[config.mk]
export PLATFORM = asap7
export DESIGN_NAME = sha_padder
export DESIGN_NICKNAME = d
export VERILOG_FILES = /design/src/rtl/sha_padder.sv
export SDC_FILE = /design/constraint.sdc
export NUM_CORES = 2
export LEC_CHECK = 0
export BUFFER_PORTS_ARGS = -buffer_cell BUFx2_ASAP7_75t_R
export CAP_MARGIN = 15
export CORE_MARGIN = 1.2
export CORE_UTILIZATION = 55
export CORNER = BC
export DETAILED_ROUTE_END_ITERATION = 10
export PLACE_DENSITY = 0.79
export SYNTH_ARGS = -nofsm -noshare
export SYNTH_HDL_FRONTEND = slang
export SYNTH_SLANG_ARGS = --single-unit
export TNS_END_PERCENT = 20
[constraint.sdc]
# times in ps, capacitances in fF
create_clock -name clk -period 440 [get_ports clk]
set_input_delay 44 -clock clk [delete_from_list [all_inputs] [get_ports clk]]
set_output_delay 44 -clock clk [all_outputs]
set_load 1 [all_outputs]
[src/rtl/sha_padder.sv]
// FIPS 180-4 message padder: byte stream in, 512/1024-bit blocks out for sha_engine.
// The sha package supplies the mode encoding shared with the engine.
package sha;
    typedef enum logic [2:0] {
        SHA1, SHA224, SHA256, SHA384, SHA512, SHA512_224, SHA512_256
    } mode;

    function automatic logic is_wide(mode m);
        return m inside {SHA384, SHA512, SHA512_224, SHA512_256};
    endfunction
endpackage

module sha_padder (
    input  logic           clk,
    input  logic           rstn,
    input  logic           in_valid,
    output logic           in_ready,
    input  logic [7:0]     in_data,
    input  logic           in_last,
    input  sha::mode       in_mode,
    output logic           blk_valid,
    input  logic           blk_ready,
    output logic [1023:0]  blk_data,
    output sha::mode       blk_mode,
    output logic           blk_first,
    output logic           blk_last
);
    typedef enum logic [2:0] {IDLE, FILL, PAD, EMIT_DATA, EMIT_SPILL, EMIT_FINAL} state_t;

    state_t       state;
    logic [7:0]   offset;
    logic [60:0]  count;
    logic         first_pending;
    logic         marker_pending;

    logic         wide;
    logic         accept;
    logic [7:0]   nbytes;
    logic [7:0]   len_bytes;
    logic [9:0]   top;
    logic [10:0]  byte_top;
    logic [63:0]  len_bits;

    always_comb begin
        wide      = sha::is_wide((state == IDLE) ? in_mode : blk_mode);
        nbytes    = wide ? 8'd128 : 8'd64;
        len_bytes = wide ? 8'd16 : 8'd8;
        top       = wide ? 10'd1023 : 10'd511;
        byte_top  = {1'b0, top} - {offset, 3'b000};
        len_bits  = {count, 3'b000};
        accept    = in_valid & in_ready;
    end

    always_ff @(posedge clk or negedge rstn) begin
        if (!rstn) begin
            state          <= IDLE;
            in_ready       <= 1'b1;
            blk_valid      <= 1'b0;
            blk_data       <= '0;
            blk_mode       <= sha::SHA1;
            blk_first      <= 1'b0;
            blk_last       <= 1'b0;
            offset         <= '0;
            count          <= '0;
            first_pending  <= 1'b0;
            marker_pending <= 1'b0;
        end else begin
            case (state)
                IDLE: begin
                    if (accept) begin
                        blk_mode       <= in_mode;
                        blk_data       <= '0;
                        blk_data[top -: 8] <= in_data;
                        offset         <= 8'd1;
                        count          <= 61'd1;
                        first_pending  <= 1'b1;
                        marker_pending <= 1'b0;
                        if (in_last) begin
                            state    <= PAD;
                            in_ready <= 1'b0;
                        end else begin
                            state <= FILL;
                        end
                    end
                end
                FILL: begin
                    if (accept) begin
                        blk_data[byte_top[9:0] -: 8] <= in_data;
                        offset <= offset + 8'd1;
                        count  <= count + 61'd1;
                        if (in_last) begin
                            state    <= PAD;
                            in_ready <= 1'b0;
                        end else if (offset + 8'd1 == nbytes) begin
                            state     <= EMIT_DATA;
                            in_ready  <= 1'b0;
                            blk_valid <= 1'b1;
                            blk_last  <= 1'b0;
                            blk_first <= first_pending;
                        end
                    end
                end
                PAD: begin
                    // Bytes above the marker are already zero: the buffer is cleared
                    // at message start and after every emitted data block.
                    blk_valid <= 1'b1;
                    blk_first <= first_pending;
                    if (offset < nbytes)
                        blk_data[byte_top[9:0] -: 8] <= 8'h80;
                    if (offset + 8'd1 <= nbytes - len_bytes) begin
                        blk_data[63:0] <= len_bits;
                        blk_last       <= 1'b1;
                        state          <= EMIT_FINAL;
                    end else begin
                        marker_pending <= (offset == nbytes);
                        blk_last       <= 1'b0;
                        state          <= EMIT_SPILL;
                    end
                end
                EMIT_DATA: begin
                    if (blk_ready) begin
                        blk_valid     <= 1'b0;
                        blk_first     <= 1'b0;
                        blk_data      <= '0;
                        offset        <= '0;
                        first_pending <= 1'b0;
                        in_ready      <= 1'b1;
                        state         <= FILL;
                    end
                end
                EMIT_SPILL: begin
                    if (blk_ready) begin
                        blk_data <= '0;
                        if (marker_pending)
                            blk_data[top -: 8] <= 8'h80;
                        blk_data[63:0] <= len_bits;
                        blk_first      <= 1'b0;
                        blk_last       <= 1'b1;
                        first_pending  <= 1'b0;
                        state          <= EMIT_FINAL;
                    end
                end
                EMIT_FINAL: begin
                    if (blk_ready) begin
                        blk_valid <= 1'b0;
                        blk_first <= 1'b0;
                        blk_last  <= 1'b0;
                        in_ready  <= 1'b1;
                        state     <= IDLE;
                    end
                end
                default: state <= IDLE;
            endcase
        end
    end
endmodule
==> impl_metrics.json <==
{
  "worstPathRequired_ps": 516,
  "grt_start_max_net_pins": 110,
  "crit_arrival_ps": 497,
  "rr_worst_depth": 9,
  "slowest_stage": "DFFASRHQNx1",
  "fmax_ghz": 2.38,
  "vias": 68700,
  "leakagePower_nw": 461,
  "root_buffer": "BUFx8",
  "finalSetupViolCount": 0,
  "hp-class": "in2reg",
  "num-nets-final": 7544,
  "synth_area_leaders": "DFFASRHQNx1 (51%), AO21x1 (6.1%), INVx1 (6.0%)",
  "fin_tns_setup_ps": 0,
  "drive_gt1_share_pct": 26.3,
  "cts_buffers": 56,
  "cts_tree": "built",
  "layout_common_cells": "INVx1 (1114), DFFASRHQNx1 (1105), TIEHIx1 (1105)",
  "netlist_area_sq_um": 815,
  "htreeDepth": 2,
  "core_sq_um": 1470,
  "grt_pass1_vias": 57400,
  "cts_resized": 0,
  "rsz0062_at_grt": "false",
  "finalMaxSlewViolations": 53,
  "power_density_nw_per_um2": 14000,
  "clk_pin_slew_ps": 16,
  "globalplace.congestion": 0.634,
  "cp_cell_sequence": "BUFx3 -> AND2x2 -> AND3x1 -> OR4x1 -> AO31x2 -> BUFx6f -> NAND2x1 -> AO21x1 -> OAI21x1",
  "die_w_um": 40.9,
  "worstSetupPathType": "reg2reg",
  "grt_pass1_wl_um": 39100,
  "start_util_pct": 55.3,
  "slowest_delay_ps": 72,
  "clk_path_buf_depth": 3,
  "area_delta_synth_final_pct": 17.3,
  "die_area_sq_um": 1670,
  "first_pass_iters": 6,
  "status": "finished, violations left",
  "hold_viol_final": 0,
  "clock-sinks": 1105,
  "synth_seq_area_share_pct": 51.4,
  "timing.final.crit_share_pct": 95.5,
  "fin_worst_skew_ps": 10.1,
  "holdPathStages": 5,
  "routed_wl_um": 28400,
  "drt-initial-drc-count": 2401,
  "fillers": 7443,
  "yosysWarnings": 1,
  "dp_hpwl_um": 20800,
  "worst_skew_pair.late_latency_ps": 86,
  "synth_top_area_share_pct": 51.4,
  "syn-instance-count": 5615,
  "fin_crit_ps": 420,
  "final_common_cell": "INVx1",
  "worstMarginPinSlew_ps": 347,
  "grt_overflow_total": 0,
  "rows": 142,
  "die_y_um": 40.9,
  "violations": "max-slew violations",
  "viasPerCell": 8.66,
  "maxSlewHeadroom_pct": -8.53,
  "power_mw": 13.4,
  "synth_cell_types": 46,
  "max-cap-violations": 0,
  "synthArstFlopShare_pct": 100,
  "crit_fanout": 41,
  "end_kind": "flip-flop",
  "ant_nets": 0,
  "wire_per_inst_um": 3.58,
  "ys_ff_latch": 1105,
  "grt_use_total_pct": 19.5,
  "synth_top_cell_by_area": "DFFASRHQNx1",
  "drc_errors": 0,
  "synth.avg_cell_area_sq_um": 0.145,
  "ys.flop_type": "DFFASRHQNx1",
  "num_antenna_cells": 0,
  "io_pins": 1047,
  "irDropWorstVdd_uv": 7650,
  "place.port_buffers": 1046,
  "crit_path_start_kind": "flip-flop"
}
[logic make-up (layout without fill, tap and decap cells)]
kind of cell / count (synthesis) / after routing / synth area share [%]
other: 1 / 1105 / 0.00536
flip-flops: 1105 / 1105 / 51.4
AND/OR/NAND/NOR: 1068 / 1068 / 11.9
XOR/XNOR: 47 / 47 / 0.935
AO/OA/AOI/OAI: 1834 / 1834 / 25.6
buffers and inverters: 1560 / 2412 / 10.2
[cells in the mapped netlist (3+ instances only)]
master / number
AO211x2: 12
AO22x2: 11
OR3x1: 194
BUFx6f: 12
XOR2x2: 4
OAI21x1: 263
AOI211x1: 3
AND4x1: 14
NAND2x1: 270
OR4x2: 7
BUFx2: 384
AO221x1: 54
XNOR2x2: 37
OA22x2: 5
AO32x1: 191
INVx1: 1114
AO222x2: 9
XNOR2x1: 6
OR4x1: 89
OR3x4: 4
AOI22x1: 160
OAI22x1: 81
OR2x2: 118
AND3x1: 125
DFFASRHQNx1: 1105
AOI21x1: 106
OA211x2: 237
BUFx3: 44
OR5x1: 30
OA21x2: 83
AND2x2: 133
BUFx4f: 5
NAND2x2: 13
AO22x1: 49
AND2x4: 3
NOR2x1: 63
AO21x1: 566
[worst paths after layout]
path	from	end	slack, ps
worst max register to register	state[1]$_DFFE_PN0P_	blk_data[538]$_DFFE_PN0P_	20
worst min-delay path	in_mode[0]	blk_mode[0]$_DFFE_PN0P_	7
worst max-delay path	state[1]$_DFFE_PN0P_	blk_data[538]$_DFFE_PN0P_	20
min in group asynchronous	rstn	blk_data[948]$_DFFE_PN0P_	15
worst min register to register	blk_data[813]$_DFFE_PN0P_	blk_data[813]$_DFFE_PN0P_	39
max in group asynchronous	rstn	blk_data[548]$_DFFE_PN0P_	288
[where the power goes]
group,leakage (nW),total [mW],switching [mW],internal (mW)
Sequential,111,3.42,0.388,3.03
Combinational,327,7.12,4.99,2.13
Clock,23.5,2.86,1.39,1.47
[layout make-up]
class / count / area (sq um) / area share [%]
Sequential cell: 1105 / 419 / 43.8
Multi-Input combinational cell: 2949 / 314 / 32.8
Timing Repair Buffer: 1197 / 91.4 / 9.55
Inverter: 1114 / 48.7 / 5.10
Tie cell: 1105 / 48.3 / 5.05
Clock buffer: 84 / 22.3 / 2.33
Tap cell: 356 / 10.4 / 1.09
Clock inverter: 17 / 2.42 / 0.253
[flip-flops by register name, summed over array words and instances, names as in the netlist]
register and cells:
blk_last 1, first_pending 1, blk_valid 1, marker_pending 1, count 61, in_ready 1
blk_first 1, blk_mode 3, state 3, offset 8, blk_data 1024
[metal layers]
layer / track usage [%] / wire [um]
M2: 43.0 / 7650
M3: 38.3 / 13300
M4: 9.59 / 5880
M5: 5.59 / 1430
M6: 0.170 / 50
M7: 0.166 / 30
[worst max-delay path: cells and delay by family, from the launching register on]
kind / cells / cell delay, ps
buffers and inverters: 2 / 58
AND/OR/NAND/NOR: 4 / 169
flip-flops: 1 / 72
AO/OA/AOI/OAI: 3 / 63
[timing repair]
action                                 4_1_cts  5_1_grt
setup buffers                                0        0
hold buffers                                25        0
endpoints found under the hold margin      140        0
[stage by stage]
stage               setup WS (ps)  hold WS (ps)  area [sq um]  std cells  utilization (%)
global placement             57.5          37.7           930       7801             63.1
detailed placement           49.4          38.4           930       7801             63.1
CTS                          44.8         0.709           956       7927             64.9
finish                       19.7          6.89           956       7927             64.9
global route                 14.7          1.88           956       7927             64.9
floorplan                     154          18.2           864       6719                -
Power figures use the tool's default switching activity.
